This design was run with a modified .lib file in place of the original IHP SG13G2 PDK's. Gate delays, capacitances and power were changed (see the excerpt below), so these are not the results of the original IHP SG13G2. The PDK's .lef, .gds and wire RC files are unchanged.

**config.mk**
```make
export PLATFORM = ihp-sg13g2
export DESIGN_NAME = child_result_merger
export DESIGN_NICKNAME = d
export VERILOG_FILES = /design/src/rtl/child_result_merger.sv
export SDC_FILE = /design/constraint.sdc
export NUM_CORES = 1
export LEC_CHECK = 0
export BUFFER_PORTS_ARGS = -buffer_cell sg13g2_buf_2
export CAP_MARGIN = 20
export CORE_ASPECT_RATIO = 1.5
export CORE_MARGIN = 20
export CORE_UTILIZATION = 25
export DETAILED_ROUTE_END_ITERATION = 6
export LIB_FILES = /design/modified/sg13g2_stdcell_typ_1p20V_25C.lib
export PLACE_DENSITY = 0.53
export SYNTH_ARGS = -nofsm -noshare
export SYNTH_HDL_FRONTEND = slang
export SYNTH_SLANG_ARGS = --single-unit
```
**constraint.sdc**
```tcl
create_clock -name clk -period 6.6 [get_ports clk]
set_input_delay 0.66 -clock clk [delete_from_list [all_inputs] [get_ports clk]]
set_output_delay 0.66 -clock clk [all_outputs]
set_load 0.005 [all_outputs]
```
**src/rtl/child_result_merger.sv**
```systemverilog
// Round-robin fan-in of NUM_CH child result channels into one registered, source-tagged output.
// Also keeps a wrapping count of accepted words.
module child_result_merger #(
  parameter int NUM_CH = 5,
  parameter int DATA_W = 32,
  parameter int SRC_W  = 3,
  parameter int CNT_W  = 16
) (
  input  logic                     clk,
  input  logic                     rst,
  input  logic [NUM_CH-1:0]        in_valid,
  output logic [NUM_CH-1:0]        in_ready,
  input  logic [NUM_CH*DATA_W-1:0] in_data,
  output logic                     out_valid,
  input  logic                     out_ready,
  output logic [DATA_W-1:0]        out_data,
  output logic [SRC_W-1:0]         out_src,
  output logic [CNT_W-1:0]         txn_count,
  output logic                     idle
);

  logic [SRC_W-1:0]  rr_ptr;
  logic              load_en;
  logic              hi_found, lo_found, grant_any;
  logic [SRC_W-1:0]  hi_idx, lo_idx, grant_idx;
  logic [DATA_W-1:0] sel_data;
  logic              hs;

  assign load_en = !out_valid || out_ready;

  // Two passes: lowest requester at or above rr_ptr wins, otherwise lowest below it.
  always_comb begin
    hi_found = 1'b0;
    lo_found = 1'b0;
    hi_idx   = '0;
    lo_idx   = '0;
    for (int i = NUM_CH - 1; i >= 0; i--) begin
      if (in_valid[i] && (i >= int'(rr_ptr))) begin
        hi_found = 1'b1;
        hi_idx   = SRC_W'(i);
      end
      if (in_valid[i] && (i < int'(rr_ptr))) begin
        lo_found = 1'b1;
        lo_idx   = SRC_W'(i);
      end
    end
    grant_any = hi_found || lo_found;
    grant_idx = hi_found ? hi_idx : lo_idx;
  end

  always_comb begin
    sel_data = '0;
    for (int i = 0; i < NUM_CH; i++) begin
      if (grant_idx == SRC_W'(i)) sel_data = in_data[i*DATA_W +: DATA_W];
    end
  end

  always_comb begin
    in_ready = '0;
    if (!rst && load_en && grant_any) in_ready = NUM_CH'(1) << grant_idx;
  end

  assign hs   = |(in_ready & in_valid);
  assign idle = !(|in_valid) && !out_valid;

  always_ff @(posedge clk or posedge rst) begin
    if (rst) begin
      out_valid <= 1'b0;
      out_data  <= '0;
      out_src   <= '0;
      txn_count <= '0;
      rr_ptr    <= '0;
    end else if (hs) begin
      out_valid <= 1'b1;
      out_data  <= sel_data;
      out_src   <= grant_idx;
      txn_count <= txn_count + 1'b1;
      rr_ptr    <= (grant_idx == SRC_W'(NUM_CH - 1)) ? '0 : grant_idx + 1'b1;
    end else if (out_valid && out_ready) begin
      out_valid <= 1'b0;
    end
  end

endmodule
```
**ihp-sg13g2_excerpts/config.mk**
```make
# Excerpt of ihp-sg13g2/config.mk
# A value set with ?= is a default, which the design's own settings replace.
export DONT_USE_CELLS += \
sg13g2_lgcp_1 \
sg13g2_sighold \
sg13g2_slgcp_1 \
sg13g2_dfrbp_2
export CORE_MARGIN ?= 17.5
export PLACE_DENSITY ?= 0.65
export MIN_ROUTING_LAYER    ?= Metal2
export MAX_ROUTING_LAYER    ?= Metal5
```
**ihp-sg13g2_excerpts/tech.lef**
```lef
# Excerpt of ihp-sg13g2/lef/sg13g2_tech.lef
LAYER Metal2
  TYPE ROUTING ;
  DIRECTION VERTICAL ;
  PITCH 0.48 ;
  WIDTH 0.20 ;
END Metal2
LAYER Metal3
  TYPE ROUTING ;
  DIRECTION HORIZONTAL ;
  PITCH 0.42 ;
  WIDTH 0.20 ;
END Metal3
LAYER Metal4
  TYPE ROUTING ;
  DIRECTION VERTICAL ;
  PITCH 0.48 ;
  WIDTH 0.20 ;
END Metal4
LAYER Metal5
  TYPE ROUTING ;
  DIRECTION HORIZONTAL ;
  PITCH 0.42 ;
  WIDTH 0.20 ;
END Metal5
# Excerpt of ihp-sg13g2/lef/sg13g2_stdcell.lef
SITE CoreSite
  CLASS CORE ;
  SIZE 0.48 BY 3.78 ;
END CoreSite
```
**ihp-sg13g2_excerpts/setRC.tcl**
```tcl
# Excerpt of ihp-sg13g2/setRC.tcl
# kohm/um and pF/um, for estimates until the routed wires are extracted.
set_layer_rc -layer Metal2 -resistance 2.53519E-03 -capacitance 1.69121E-04
set_layer_rc -layer Metal3 -resistance 1.54329E-03 -capacitance 1.82832E-04
set_layer_rc -layer Metal4 -resistance 6.31424E-04 -capacitance 1.66454E-04
set_layer_rc -layer Metal5 -resistance 6.84051E-04 -capacitance 8.57431E-05
set_wire_rc -signal -resistance 2.07259E-03 -capacitance 1.73072E-04
set_wire_rc -clock -resistance 2.48603E-03 -capacitance 1.44812E-04
```
**ihp-sg13g2_excerpts/modified/cells.lib**
```liberty
/* Modified .lib (not the original IHP SG13G2 values) */
/* An excerpt, not the whole library; the values are the modified ones that the flow read. It holds,
   for a selection of cell families, the type with the most instances after synthesis (run 1). Some
   cells of the worst setup path after synthesis (run 1) are included. Some of that path's arcs have
   their delay table, with only the index points near the path's slews and loads. The other tables
   are samples, cut to their first index points. Everything else is left out. */
/* /design/modified/sg13g2_stdcell_typ_1p20V_25C.lib (modified) */
library (sg13g2_stdcell_typ_1p20V_25C) {
  delay_model : table_lookup;
  capacitive_load_unit (1,pf);
  leakage_power_unit : "1pW";
  time_unit : "1ns";
  voltage_unit : "1V";
  nom_voltage : 1.2;
  power_lut_template (POWER_7x7ds1) {
    variable_1 : input_transition_time;
    variable_2 : total_output_net_capacitance;
  }
  lu_table_template (TIMING_DELAY_7x7ds1) {
    variable_1 : input_net_transition;
    variable_2 : total_output_net_capacitance;
  }
  power_lut_template (passive_POWER_7x1ds1) {
    variable_1 : input_transition_time;
  }
  cell (sg13g2_a22oi_1) {
    area : 10.8486;
    cell_leakage_power : 141.642;
    pin (Y) {
      direction : "output";
      function : "!((A1*A2)+(B1*B2))";
      timing () {
        related_pin : "A1";
        timing_sense : negative_unate;
        timing_type : combinational;
        cell_rise (TIMING_DELAY_7x7ds1) {
          index_1 ("0.0186, 0.0966");
          index_2 ("0.001, 0.0234");
          values ( \
            "0.0686756, 0.235648", \
            "0.104176, 0.277947" \
          );
        }
      }
      internal_power () {
        related_pin : "B2";
        rise_power (POWER_7x7ds1) {
          index_1 ("0.0186, 0.0966");
          index_2 ("0.001, 0.0234");
          values ( \
            "0.00171835, 0.00188061", \
            "0.00154251, 0.00173046" \
          );
        }
      }
    }
    pin (A1) {
      direction : "input";
      capacitance : 0.00338293;
      rise_capacitance : 0.00335782;
      fall_capacitance : 0.00340805;
    }
    pin (A2) {
      direction : "input";
      capacitance : 0.0033743;
      rise_capacitance : 0.0034303;
      fall_capacitance : 0.00331832;
    }
    pin (B1) {
      direction : "input";
      capacitance : 0.00331128;
      rise_capacitance : 0.0034608;
      fall_capacitance : 0.00316176;
    }
    pin (B2) {
      direction : "input";
      capacitance : 0.00328678;
      rise_capacitance : 0.00335588;
      fall_capacitance : 0.00321768;
    }
  }
  cell (sg13g2_and2_1) {
    area : 9.072;
    cell_leakage_power : 152.747;
    pin (X) {
      direction : "output";
      function : "(A*B)";
      timing () {
        related_pin : "A";
        timing_sense : positive_unate;
        timing_type : combinational;
        cell_rise (TIMING_DELAY_7x7ds1) {
          index_1 ("0.0186, 0.0966");
          index_2 ("0.001, 0.0234");
          values ( \
            "0.0755791, 0.153993", \
            "0.112275, 0.191799" \
          );
        }
      }
    }
    pin (A) {
      direction : "input";
      capacitance : 0.0022883;
      rise_capacitance : 0.00228993;
      fall_capacitance : 0.00228667;
    }
    pin (B) {
      direction : "input";
      capacitance : 0.00228251;
      rise_capacitance : 0.00233055;
      fall_capacitance : 0.00223447;
    }
  }
  cell (sg13g2_buf_1) {
    area : 7.2576;
    cell_leakage_power : 59.5712;
    pin (X) {
      direction : "output";
      function : "A";
      timing () {
        related_pin : "A";
        timing_sense : positive_unate;
        timing_type : combinational;
        cell_fall (TIMING_DELAY_7x7ds1) {
          index_1 ("0.0186, 0.0966");
          index_2 ("0.0234, 0.039, 0.0648");
          values ( \
            "0.096023, 0.127069, 0.17815", \
            "0.126501, 0.157606, 0.208727" \
          );
        }
      }
    }
    pin (A) {
      direction : "input";
      capacitance : 0.00301031;
      rise_capacitance : 0.00304933;
      fall_capacitance : 0.00297129;
    }
  }
  cell (sg13g2_dfrbpq_1) {
    area : 48.9888;
    cell_leakage_power : 495.201;
    pin (Q) {
      direction : "output";
      function : "IQ";
      timing () {
        related_pin : "CLK";
        timing_sense : non_unate;
        timing_type : rising_edge;
        cell_rise (TIMING_DELAY_7x7ds1) {
          index_1 ("0.0186, 0.0966");
          index_2 ("0.001, 0.0234, 0.039");
          values ( \
            "0.139118, 0.197185, 0.235736", \
            "0.172556, 0.231135, 0.269789" \
          );
        }
      }
    }
    pin (CLK) {
      direction : "input";
      capacitance : 0.00360058;
      rise_capacitance : 0.00386016;
      fall_capacitance : 0.00329775;
      internal_power () {
        rise_power (passive_POWER_7x1ds1) {
          index_1 ("0.0186, 0.0966");
          values ( \
            "0.00806416, 0.00778216" \
          );
        }
      }
    }
    pin (D) {
      direction : "input";
      capacitance : 0.00184551;
      rise_capacitance : 0.00183239;
      fall_capacitance : 0.00185864;
    }
    pin (RESET_B) {
      direction : "input";
      capacitance : 0.00661266;
      rise_capacitance : 0.00662557;
      fall_capacitance : 0.00660189;
    }
    ff (IQ,IQN) {
      clear : "RESET_B'";
      clocked_on : "CLK";
      next_state : "D";
    }
  }
  cell (sg13g2_inv_1) {
    area : 5.4432;
    cell_leakage_power : 34.0217;
    pin (Y) {
      direction : "output";
      function : "!(A)";
      timing () {
        related_pin : "A";
        timing_sense : negative_unate;
        timing_type : combinational;
        cell_rise (TIMING_DELAY_7x7ds1) {
          index_1 ("0.0186, 0.0966, 0.174");
          index_2 ("0.18, 0.3");
          values ( \
            "0.663261, 1.08735", \
            "0.721341, 1.14459", \
            "0.774296, 1.19887" \
          );
        }
      }
    }
    pin (A) {
      direction : "input";
      capacitance : 0.00324022;
      rise_capacitance : 0.0032987;
      fall_capacitance : 0.00318175;
    }
  }
  cell (sg13g2_mux2_1) {
    area : 18.144;
    cell_leakage_power : 216.778;
    pin (X) {
      direction : "output";
      function : "(!S*A0)+(S*A1)";
      timing () {
        related_pin : "A0";
        timing_sense : positive_unate;
        timing_type : combinational;
        cell_rise (TIMING_DELAY_7x7ds1) {
          index_1 ("0.0186, 0.0966");
          index_2 ("0.001, 0.0234");
          values ( \
            "0.0653205, 0.123709", \
            "0.0946831, 0.153347" \
          );
        }
      }
      internal_power () {
        related_pin : "S";
        rise_power (POWER_7x7ds1) {
          index_1 ("0.0186, 0.0966");
          index_2 ("0.001, 0.0234");
          values ( \
            "0.00689835, 0.0071876", \
            "0.00682893, 0.00710351" \
          );
        }
      }
    }
    pin (A0) {
      direction : "input";
      capacitance : 0.0030308;
      rise_capacitance : 0.00307708;
      fall_capacitance : 0.00298451;
    }
    pin (A1) {
      direction : "input";
      capacitance : 0.00314422;
      rise_capacitance : 0.00319032;
      fall_capacitance : 0.00309813;
    }
    pin (S) {
      direction : "input";
      capacitance : 0.00550484;
      rise_capacitance : 0.00555528;
      fall_capacitance : 0.00545439;
    }
  }
  cell (sg13g2_nand2_1) {
    area : 7.2576;
    cell_leakage_power : 89.3702;
    pin (Y) {
      direction : "output";
      function : "!(A*B)";
      timing () {
        related_pin : "A";
        timing_sense : negative_unate;
        timing_type : combinational;
        cell_fall (TIMING_DELAY_7x7ds1) {
          index_1 ("1.263, 2.5074");
          index_2 ("0.001, 0.0234");
          values ( \
            "0.124344, 0.398767", \
            "0.166674, 0.537117" \
          );
        }
      }
    }
    pin (A) {
      direction : "input";
      capacitance : 0.00308795;
      rise_capacitance : 0.00313257;
      fall_capacitance : 0.00304332;
    }
    pin (B) {
      direction : "input";
      capacitance : 0.00318659;
      rise_capacitance : 0.00331275;
      fall_capacitance : 0.00306041;
    }
  }
  cell (sg13g2_nand2b_1) {
    area : 9.072;
    pin (Y) {
      direction : "output";
      function : "!(!A_N*B)";
      timing () {
        related_pin : "A_N";
        timing_sense : positive_unate;
        timing_type : combinational;
        cell_fall (TIMING_DELAY_7x7ds1) {
          index_1 ("0.174, 0.3294, 0.6408");
          index_2 ("0.001, 0.0234, 0.039");
          values ( \
            "0.0999108, 0.184236, 0.240121", \
            "0.124106, 0.209384, 0.265482", \
            "0.156161, 0.244104, 0.299776" \
          );
        }
      }
    }
    pin (A_N) {
      direction : "input";
      capacitance : 0.00239913;
      rise_capacitance : 0.00243115;
      fall_capacitance : 0.00236712;
    }
    pin (B) {
      direction : "input";
      capacitance : 0.00323715;
      rise_capacitance : 0.00336377;
      fall_capacitance : 0.00311053;
    }
  }
  cell (sg13g2_nor2_1) {
    area : 7.2576;
    cell_leakage_power : 51.4126;
    pin (Y) {
      direction : "output";
      function : "!(A+B)";
    }
    pin (A) {
      direction : "input";
      capacitance : 0.00301027;
      rise_capacitance : 0.00298206;
      fall_capacitance : 0.00303849;
    }
    pin (B) {
      direction : "input";
      capacitance : 0.00288987;
      rise_capacitance : 0.00296284;
      fall_capacitance : 0.00281689;
    }
  }
  cell (sg13g2_nor3_1) {
    area : 9.072;
    pin (Y) {
      direction : "output";
      function : "!(A+B+C)";
      timing () {
        related_pin : "A";
        timing_sense : negative_unate;
        timing_type : combinational;
        cell_rise (TIMING_DELAY_7x7ds1) {
          index_1 ("0.0966, 0.174, 0.3294");
          index_2 ("0.001, 0.0234, 0.039");
          values ( \
            "0.086989, 0.257536, 0.373959", \
            "0.10019, 0.275981, 0.392585", \
            "0.117835, 0.309417, 0.428024" \
          );
        }
      }
    }
    pin (A) {
      direction : "input";
      capacitance : 0.00298087;
      rise_capacitance : 0.00294043;
      fall_capacitance : 0.0030213;
    }
    pin (B) {
      direction : "input";
      capacitance : 0.00299204;
      rise_capacitance : 0.00298252;
      fall_capacitance : 0.00300156;
    }
    pin (C) {
      direction : "input";
      capacitance : 0.00286977;
      rise_capacitance : 0.00294642;
      fall_capacitance : 0.00279313;
    }
  }
  cell (sg13g2_o21ai_1) {
    area : 9.072;
    cell_leakage_power : 115.242;
    pin (Y) {
      direction : "output";
      function : "!((A1+A2)*B1)";
      timing () {
        related_pin : "A1";
        timing_sense : negative_unate;
        timing_type : combinational;
        cell_rise (TIMING_DELAY_7x7ds1) {
          index_1 ("0.0186, 0.0966");
          index_2 ("0.001, 0.0234, 0.039");
          values ( \
            "0.0735256, 0.24599, 0.364082", \
            "0.104883, 0.281635, 0.400039" \
          );
        }
      }
    }
    pin (A1) {
      direction : "input";
      capacitance : 0.00300068;
      rise_capacitance : 0.00308312;
      fall_capacitance : 0.00291824;
    }
    pin (A2) {
      direction : "input";
      capacitance : 0.00297313;
      rise_capacitance : 0.00313951;
      fall_capacitance : 0.00280676;
    }
    pin (B1) {
      direction : "input";
      capacitance : 0.00285657;
      rise_capacitance : 0.00293666;
      fall_capacitance : 0.00277648;
    }
  }
  cell (sg13g2_or3_1) {
    area : 12.7008;
    cell_leakage_power : 71.9346;
    pin (X) {
      direction : "output";
      function : "(A+B+C)";
      timing () {
        related_pin : "A";
        timing_sense : positive_unate;
        timing_type : combinational;
        cell_rise (TIMING_DELAY_7x7ds1) {
          index_1 ("0.0186, 0.0966");
          index_2 ("0.001, 0.0234, 0.039");
          values ( \
            "0.0619741, 0.126909, 0.168871", \
            "0.101224, 0.166538, 0.208461" \
          );
        }
      }
    }
    pin (A) {
      direction : "input";
      capacitance : 0.00243858;
      rise_capacitance : 0.00244852;
      fall_capacitance : 0.00242864;
    }
    pin (B) {
      direction : "input";
      capacitance : 0.00237597;
      rise_capacitance : 0.00241052;
      fall_capacitance : 0.00234143;
    }
    pin (C) {
      direction : "input";
      capacitance : 0.0022589;
      rise_capacitance : 0.00234943;
      fall_capacitance : 0.00216837;
    }
  }
  cell (sg13g2_xnor2_1) {
    area : 14.5152;
    cell_leakage_power : 163.604;
    pin (Y) {
      direction : "output";
      function : "!(A^B)";
      timing () {
        related_pin : "A";
        timing_sense : non_unate;
        timing_type : combinational;
        cell_rise (TIMING_DELAY_7x7ds1) {
          index_1 ("0.0186, 0.0966, 0.174");
          index_2 ("0.001, 0.0234, 0.039");
          values ( \
            "0.0669072, 0.22929, 0.339907", \
            "0.100783, 0.268857, 0.379921", \
            "0.121828, 0.303031, 0.415055" \
          );
        }
      }
    }
    pin (A) {
      direction : "input";
      capacitance : 0.00685858;
      rise_capacitance : 0.00689908;
      fall_capacitance : 0.00681809;
    }
    pin (B) {
      direction : "input";
      capacitance : 0.00620774;
      rise_capacitance : 0.00623372;
      fall_capacitance : 0.00618175;
    }
  }
}
```
# results with the modified .lib
Yosys cells after proc, flatten, opt, wreduce, memory -nomap -nowiden
Cells that the tools add are included.
{ "totals": {"reg_bits": 55, "input_bits": 168, "output_inout_bits": 58, "word_cells": 76} }
{ "classes": {"add_sub_neg": 2, "magnitude_cmp": 10, "eq_ne": 4, "n_shift": 1, "muxes": 30, "bitwise_logic": 1, "n_reduce_logical": 23} }
{ "ops": {"columns": ["operator", "count"], "rows": [
  ["2-to-1 mux 32 bit", 5],
  ["2-to-1 mux 3 bit", 12],
  ["adder 16 x 1 -> 16 bit (second input constant)", 1],
  ["logical AND 1 bit", 14],
  ["2-to-1 mux 1 bit", 12],
  ["OR reduction 5 bit", 2],
  ["== test 3 x 2 -> 1 bit (second input constant)", 2],
  [">= comparator 1 x 3 -> 1 bit (first input constant)", 2],
  [">= comparator 2 x 3 -> 1 bit (first input constant)", 2],
  ["< comparator 1 x 3 -> 1 bit (first input constant)", 2],
  ["< comparator 2 x 3 -> 1 bit (first input constant)", 2],
  ["bitwise AND 5 bit", 1],
  ["2-to-1 mux 5 bit", 1],
  ["left shift 1 x 3 -> 5 bit (first input constant)", 1],
  ["adder 3 x 1 -> 3 bit (second input constant)", 1],
  ["== test 3 x 1 -> 1 bit (second input constant)", 1],
  ["== test 3 bit (second input constant)", 1],
  [">= comparator 3 bit (first input constant)", 1],
  ["zero test 1 bit", 3],
  ["zero test 3 bit", 1],
  ["< comparator 3 bit (first input constant)", 1],
  ["logical OR 1 bit", 2],
  ["nonzero test 2 bit", 1]
]} }

Longest topological paths before layout
Gate-level depths: netlist (run 1).
{ "depth": {"word_depth": 14, "depth_mapped": 9, "depth_no_buf": 7} }

Worst setup path before layout (run 1)
OpenSTA, ideal clock, no wires.
{ "synth_path": {"path_type": "input to output", "startpoint": "in rst", "endpoint": "out in_ready[2]", "arrival_time_ps": 2705, "required_time_ps": 5940, "slack_ps": 3235, "stages": 6, "n_path_buf": 2, "cell_sequence": "inv_1 -> nand2_1 -> nand2b_1 -> buf_1 -> buf_1 -> nor3_1"} }
{ "synth_between": {"elab_chain_cells": 4} }
{ "synth_lines": {"columns": ["item", "line", "source"], "rows": [
  ["start, declared", "10", "input logic rst,"],
  ["zero test 1 bit (no source line)", null, null],
  ["logical AND 1 bit (2 in a row)", "60", "if (!rst && load_en && grant_any) in_ready = NUM_CH'(1) << grant_idx;"],
  ["2-to-1 mux 5 bit", "60", null],
  ["end, declared", "12", "output logic [NUM_CH-1:0] in_ready,"]
]} }
No other way between the ends.

Final worst setup path (run 1)
{ "layout_path": {"startpoint": "in in_valid[3]", "endpoint": "reg out_data[27]"} }
{ "layout_between": {"elab_chain_cells": 12, "elab_cells_between_ends": 35, "cone_classes": "eq/ne (4); shift (1); mux (23); bitwise (1); reduce/logical (6)"} }
{ "layout_lines": {"columns": ["item", "line", "source"], "rows": [
  ["start, declared", "11", "input logic [NUM_CH-1:0] in_valid,"],
  ["logical AND 1 bit (on tied branches)", "42, 38", null],
  ["2-to-1 mux 3 bit, or another cell as far along (4 in a row)", "42", "if (in_valid[i] && (i < int'(rr_ptr))) begin"],
  ["2-to-1 mux 3 bit", "48", "grant_idx = hi_found ? hi_idx : lo_idx;"],
  ["zero test 3 bit", "54", "if (grant_idx == SRC_W'(i)) sel_data = in_data[i*DATA_W +: DATA_W];"],
  ["2-to-1 mux 32 bit (5 in a row)", "54", null],
  ["end signal, assigned", "75", "out_data <= sel_data;"],
  ["end, declared", "16", "output logic [DATA_W-1:0] out_data,"]
]} }
Parallel ways exist; a longest one is shown, timed or not.
A chain may end at the register's enable or synchronous reset.

Cells and area after synthesis (run 1), for the excerpt's cell types
{ "synth_cell_usage": {"columns": ["cell", "count", "total_area_um2"], "rows": [
  ["dfrbpq_1", 55, 2694.4],
  ["a22oi_1", 53, 575.0],
  ["inv_1", 37, 201.4],
  ["mux2_1", 33, 598.8],
  ["buf_1", 15, 108.9],
  ["and2_1", 13, 117.9],
  ["xnor2_1", 11, 159.7],
  ["nand2_1", 11, 79.8],
  ["nor2_1", 10, 72.6],
  ["o21ai_1", 6, 54.4],
  ["nand2b_1", 4, 36.3],
  ["nor3_1", 4, 36.3],
  ["or3_1", 1, 12.7],
  ["other types (15)", 101, 1221.1],
  ["all cells", 354, 5969.2]
]} }

Slew, load and delay along the worst setup path after synthesis (run 1)
OpenSTA, ideal clock, no wires.
{ "synth_launch": {"path_type": "input to output", "port_arrival_ns": 0.6600} }
{ "synth_arcs": {"columns": ["cell", "arc", "edge_in_out", "input_transition_ns", "load_cap_pF", "cell_delay_ns", "t_out_ns"], "rows": [
  ["inv_1", "A->Y", "fall->rise", 0.0000, 0.3675, 1.3125, 1.9725],
  ["nand2_1", "A->Y", "rise->fall", 1.8982, 0.0081, 0.2479, 2.2204],
  ["nand2b_1", "A_N->Y", "fall->fall", 0.2378, 0.0030, 0.1173, 2.3377],
  ["buf_1", "A->X", "fall->fall", 0.0345, 0.0268, 0.1090, 2.4467],
  ["buf_1", "A->X", "fall->fall", 0.0801, 0.0336, 0.1404, 2.5871],
  ["nor3_1", "A->Y", "fall->rise", 0.0983, 0.0050, 0.1178, 2.7048]
]} }
{ "synth_path_end": {"arrival_time_ns": 2.7048, "required_time_ns": 5.9400, "slack_ns": 3.2352} }

# results with the modified .lib
==> results.sh, run 1 <==
export IMPL_status="completed"
export IMPL_first_global_vias=3880
export IMPL_start_util=0.256
export IMPL_cts_root_buf="buf_8"
export IMPL_relSlewSlack=0.862
export IMPL_min_from="txn_count[15]$_DFFE_PP0P_"
export IMPL_hold_end="txn_count[15]$_DFFE_PP0P_"
export IMPL_avgRoutedWirePerCell_um=34.6
export IMPL_insertedDiodeCount=0
export IMPL_required_ns=6.65
export IMPL_viasPerCell=6.00
export IMPL_power_leakage_nw=1010
export IMPL_powerDensity_mw_per_mm2=142
export IMPL_cp_common_cell="buf_1"
export IMPL_grt_usage=0.0728
export IMPL_hold_ws_ns=0.279
export IMPL_hold_violations=0
export IMPL_place_congestion=0.628
export IMPL_power_total_mw=1.18
export IMPL_cts_sinks=55
export IMPL_tightest_slew_ns=0.346
export IMPL_htreeDepth=3
export IMPL_ys_warn_count=1
export IMPL_vdd_ir_drop_max_v=0.00172
export IMPL_r2r_start="rr_ptr[1]$_DFFE_PP0P_"
export IMPL_fin_crit_ns=2.58
export IMPL_cts_tree="done"
export IMPL_setup_violations=0
export IMPL_grt_pass1_wl_um=30000
export IMPL_dp_hpwl_um=18100
export IMPL_path_buf_inv=7
export IMPL_drv_fanout=0
export IMPL_cts_resized=0
export IMPL_final_common_cell="buf_2"
export IMPL_nWellTaps=0
export IMPL_clock_latency_ns=0.17
export IMPL_end_kind="flip-flop"
export IMPL_hp_class="reg2reg"
export IMPL_fin_ws_ns=4.02
export IMPL_numCtsBuffers=9
export IMPL_clock_skew_ns=0.00283
export IMPL_syn_cell_area_mm2=0.00597
export IMPL_rsz0062_at_grt="false"
export IMPL_syn_nets=522
export IMPL_nFillCells=1536
export IMPL_post_cts_setup_buffers=0
export IMPL_cp_data_arrival_time_ns=2.63
export IMPL_drc_errors=0
export IMPL_ys_seq_area_frac=0.451
export IMPL_cpPeakStageDelay_ns=0.24
export IMPL_portBuffers=225
export IMPL_die_area_mm2=0.0381
export IMPL_die_x_um=166
export IMPL_drive_above_1_share=0.394
export IMPL_clockBufferDepth=2
export IMPL_worstPathCellList="buf_2 > inv_1 > nand4_1 > a21oi_1 > nand2b_1 > buf_1 > buf_1 > buf_1 > buf_1 > buf_1 > mux2_1 > a22oi_1 > a22oi_1"
export IMPL_most_common_layout_cells="226 x buf_2, 55 x dfrbpq_1, 53 x a22oi_1"
export IMPL_whs_path_depth=1
export IMPL_slew_violations=0
export IMPL_place_area_mm2=0.00809
export IMPL_path_max_fanout=8
export IMPL_pin_count=226
export IMPL_ant_nets=0
export IMPL_grt_max_degree=9
export IMPL_die_h_um=229
export IMPL_avgSynthCellArea_um2=16.9
export IMPL_num_vias=3637
export IMPL_maxCapViolations=0
export IMPL_critPathLaunchType="primary input"
export IMPL_core_area_mm2=0.0233
export IMPL_fin_nets=775
export IMPL_syn_inst=354
export IMPL_fin_tns_setup_ns=0
export IMPL_gr_total_overflow=0
export IMPL_critPathKind="in2reg"
export IMPL_synth_distinct_cells=28
export IMPL_area_growth_pct=39.2
export IMPL_worst_r2r_endpoint="out_data[27]$_DFFE_PP0P_"
export IMPL_drtPass1Iterations=4
export IMPL_critPathTopFamily="buffers and inverters"
export IMPL_place_ws_ns=3.88
export IMPL_r2r_cells=12
export IMPL_ff2ff_setup_slack_ns=4.21
export IMPL_drtIter0Drc=220
export IMPL_rows=49
export IMPL_ys_seq_elements=55
export IMPL_ctsHoldBuffers=0
export IMPL_antenna_found_initial=0
export IMPL_final_area_mm2=0.00831
export IMPL_routed_wl_um=21000
export IMPL_path_clk_slew_ns=0.03
export IMPL_cpMaxStageDelayCell="buf_1"
export IMPL_post_route_period_util=0.391
export IMPL_timing_fmax_mhz=387
## final cells by class
| type | instances | area (µm²) | share of cell area |
|---|---|---|---|
| multi-input combinational | 235 | 2840 | 0.341 |
| clock buffer | 10 | 221 | 0.0266 |
| sequential | 55 | 2690 | 0.324 |
| timing repair buffer | 269 | 2360 | 0.284 |
| inverter | 37 | 201 | 0.0242 |
## worst register-to-register path: stages, from the launching register on
cell	delay [ns]
dfrbpq_1	0.24
o21ai_1	0.15
a21o_1	0.21
a21oi_1	0.09
nand2b_1	0.14
buf_1	0.15
buf_1	0.20
buf_1	0.23
buf_1	0.24
buf_1	0.24
mux2_1	0.18
a22oi_1	0.12
a22oi_1	0.10
## cell families (layout without fill, tap and decap cells)
logic type                Yosys count  after routing  share of synthesized area
xor gates and xnor gates           16             16                     0.0389
AOI/OAI and AO/OA                 116            116                      0.227
and+or+nand+nor                    70             70                      0.109
muxes                              33             33                      0.100
buffers and inverters              64            316                     0.0739
DFF                                55             55                      0.451
## power breakdown
part | switching (mW) | total, mW | internal [mW]
logic | 0.329 | 0.511 | 0.182
clock network | 0.0962 | 0.154 | 0.0570
registers | 0.0616 | 0.517 | 0.455
## worst max path at each step
stage | start | end | slack, ns | cells after the start
after global routing | in_valid[0] | out_data[0]$_DFFE_PP0P_ | 3.92 | 11
after global placement | in_valid[3] | out_data[27]$_DFFE_PP0P_ | 3.93 | 13
after detailed placement | in_valid[3] | out_data[27]$_DFFE_PP0P_ | 3.88 | 13
after CTS | in_valid[3] | out_data[27]$_DFFE_PP0P_ | 4.06 | 13
final | in_valid[3] | out_data[27]$_DFFE_PP0P_ | 4.02 | 13
after floorplan | rst | in_ready[2] | 3.24 | 6
## sequential cells by signal, summed over array words and instances (netlist names)
| name | cells |
|---|---|
| out_src | 3 |
| rr_ptr | 3 |
| out_data | 32 |
| txn_count | 16 |
| out_valid | 1 |
## Yosys cell counts
cell type,count,area [µm²]
dfrbpq_1,55,2690
a22oi_1,53,575
inv_1,37,201
a221oi_1,33,479
mux2_1,33,599
a21oi_1,17,154
buf_1,15,109
and2_1,13,118
nand2_1,11,79.8
xnor2_1,11,160
nor2_1,10,72.6
buf_2,8,72.6
nand3_1,7,63.5
nor2b_1,7,63.5
a21o_1,6,76.2
nand4_1,6,65.3
o21ai_1,6,54.4
xor2_1,5,72.6
buf_4,4,58.1
nand2b_1,4,36.3
nor3_1,4,36.3
nand3b_1,2,25.4
nor3_2,2,32.7
a21oi_2,1,14.5
and3_1,1,12.7
nor4_2,1,21.8
or2_1,1,9.07
or3_1,1,12.7
## metal layers
metal	vias to the layer above	GRT usage	routed length, µm
Metal4	2	0.000362	505
Metal1	1869	-	-
Metal5	-	0	4
Metal3	84	0.119	9550
Metal2	1682	0.180	10900
## per-stage QoR
| stage | util | instances |
|---|---|---|
| after floorplan | - | 354 |
| after global placement | 0.347 | 596 |
| after detailed placement | 0.347 | 596 |
| after CTS | 0.357 | 606 |
| after global routing | 0.357 | 606 |
| final | 0.357 | 606 |
Note: power is estimated with default switching activity, not from simulation.
==> run 2, diff against run 1 <==
PLACE_DENSITY = 0.55   (was 0.53)
clock period = 2.3 ns   (was 6.6 ns; I/O delays follow)
# results with the modified .lib
==> results.sh, run 2 (same netlist as run 1, synthesis figures left out) <==
export IMPL_status="completed"
export IMPL_drive_above_1_share=0.402
export IMPL_fin_crit_ns=1.97
export IMPL_cts_sinks=55
export IMPL_nFillCells=1565
export IMPL_rsz0062_at_grt="false"
export IMPL_combinationalPowerShare=0.438
export IMPL_setup_violations=0
export IMPL_cpMaxStageDelayCell="buf_1"
export IMPL_critPathLaunchType="flip-flop"
export IMPL_cpPeakStageDelay_ns=0.25
export IMPL_timing_fmax_mhz=507
export IMPL_startpoint="rr_ptr[1]$_DFFE_PP0P_"
export IMPL_worst_path_stages=10
export IMPL_path_buf_inv=3
export IMPL_antenna_found_initial=0
export IMPL_drtIter0Drc=168
export IMPL_start_util=0.256
export IMPL_clockBufferDepth=2
export IMPL_wl_metal4_um=477
export IMPL_switchingPower_mw=1.42
export IMPL_fin_nets=784
export IMPL_die_area_mm2=0.0381
export IMPL_clock_latency_ns=0.17
export IMPL_worst_r2r_endpoint="out_data[13]$_DFFE_PP0P_"
export IMPL_regArea_mm2=0.00269
export IMPL_core_area_mm2=0.0233
export IMPL_fin_ws_ns=0.328
export IMPL_place_area_mm2=0.00819
export IMPL_cts_tree="done"
export IMPL_relSlewSlack=0.863
export IMPL_final_common_cell="buf_2"
export IMPL_crit_end="out_data[13]$_DFFE_PP0P_"
export IMPL_ctsHoldBuffers=0
export IMPL_top_register="out_data"
export IMPL_portBuffers=225
export IMPL_gr_total_overflow=0
export IMPL_cts_root_buf="buf_8"
export IMPL_nWellTaps=0
export IMPL_wl_metal3_um=10000
export IMPL_drv_fanout=0
export IMPL_largest_reg_flops=32
export IMPL_grt_max_degree=9
export IMPL_multi_input_area_mm2=0.00284
export IMPL_slew_violations=0
export IMPL_critPathTopFamily="compound AO/OA/AOI/OAI gates"
export IMPL_numCtsBuffers=9
export IMPL_htreeDepth=3
export IMPL_hold_ws_ns=0.213
export IMPL_end_kind="flip-flop"
export IMPL_r2r_cells=10
export IMPL_vdd_ir_drop_max_v=0.00624
export IMPL_grt_pass1_wl_um=29800
export IMPL_num_vias=3662
export IMPL_rows=49
export IMPL_final_area_mm2=0.00841
export IMPL_worstPathCellList="o21ai_1 > a21o_1 > a21oi_1 > nand2b_1 > buf_1 > buf_1 > buf_1 > mux2_1 > a22oi_1 > a22oi_1"
export IMPL_drc_errors=0
export IMPL_path_clk_slew_ns=0.03
export IMPL_place_congestion=0.648
export IMPL_dp_hpwl_um=17500
export IMPL_instances_no_fill=615
export IMPL_routed_wl_um=20500
export IMPL_viasPerCell=5.95
export IMPL_maxCapViolations=0
export IMPL_cp_common_cell="buf_1"
export IMPL_dp_cells=605
export IMPL_area_growth_pct=40.8
export IMPL_grt_usage=0.0722
export IMPL_internal_power_mw=2.01
export IMPL_power_total_mw=3.43
export IMPL_pin_count=226
export IMPL_hp_class="in2reg"
export IMPL_cp_data_arrival_time_ns=2.03
export IMPL_first_global_vias=3899
export IMPL_tightest_slew_ns=0.343
export IMPL_reg_largest_list="out_data (32), txn_count (16)"
export IMPL_die_h_um=229
export IMPL_ant_nets=0
export IMPL_clock_power_share=0.131
export IMPL_postLayoutCoreUtil=0.361
export IMPL_drtPass1Iterations=4
export IMPL_clock_skew_ns=0.00470
export IMPL_r2r_start="rr_ptr[1]$_DFFE_PP0P_"
export IMPL_power_frac_seq=0.431
export IMPL_required_ns=2.35
export IMPL_avgRoutedWirePerCell_um=33.4
export IMPL_post_route_period_util=0.857
export IMPL_die_x_um=166
export IMPL_path_max_fanout=8
export IMPL_cts_resized=0
export IMPL_powerDensity_mw_per_mm2=408
export IMPL_insertedDiodeCount=0
export IMPL_post_cts_setup_buffers=0
export IMPL_critPathKind="reg2reg"
export IMPL_place_ws_ns=0.322
export IMPL_wl_metal2_um=10000
export IMPL_swShare=0.414
export IMPL_power_leakage_nw=1000
export IMPL_hold_violations=0
export IMPL_ff2ff_setup_slack_ns=0.33
export IMPL_most_common_layout_cells="232 x buf_2, 55 x dfrbpq_1, 53 x a22oi_1"
export IMPL_fin_tns_setup_ns=0
-- run 2: worst min-delay path by stage --
stage,startpoint,cells after the start,endpoint,slack (ns)
floorplan,out_src[1]$_DFFE_PP0P_,2,out_src[1]$_DFFE_PP0P_,0.25
global placement,out_src[1]$_DFFE_PP0P_,2,out_src[1]$_DFFE_PP0P_,0.26
detailed placement,out_src[1]$_DFFE_PP0P_,2,out_src[1]$_DFFE_PP0P_,0.26
CTS,rst,2,out_valid$_DFFE_PP0P_,0.19
global route,rst,2,out_valid$_DFFE_PP0P_,0.19
finish,rst,2,out_valid$_DFFE_PP0P_,0.21
-- run 2: power by group through the flow --
| stage | Clock, mW | Combinational (mW) | Sequential, mW |
|---|---|---|---|
| CTS | 0.474 | 1.52 | 1.48 |
| global placement | 0 | 1.51 | 1.48 |
| detailed placement | 0 | 1.52 | 1.48 |
| finish | 0.449 | 1.50 | 1.48 |
| global route | 0.506 | 1.69 | 1.52 |
| floorplan | 0 | 0.890 | 1.46 |
-- run 2: per-layer routing --
| metal | part of all wire | track usage | up-vias |
|---|---|---|---|
| Metal1 | - | - | 1882 |
| Metal3 | 0.49 | 0.123 | 81 |
| Metal4 | 0.023 | 0.000362 | 0 |
| Metal2 | 0.49 | 0.171 | 1699 |
| Metal5 | 0 | 0 | - |
-- run 2: final cells by class --
class / count / area share
multi-input cells: 235 / 0.337
flip-flops and latches: 55 / 0.320
repair buffers: 278 / 0.292
clock buffers: 10 / 0.0263
inverters: 37 / 0.0242
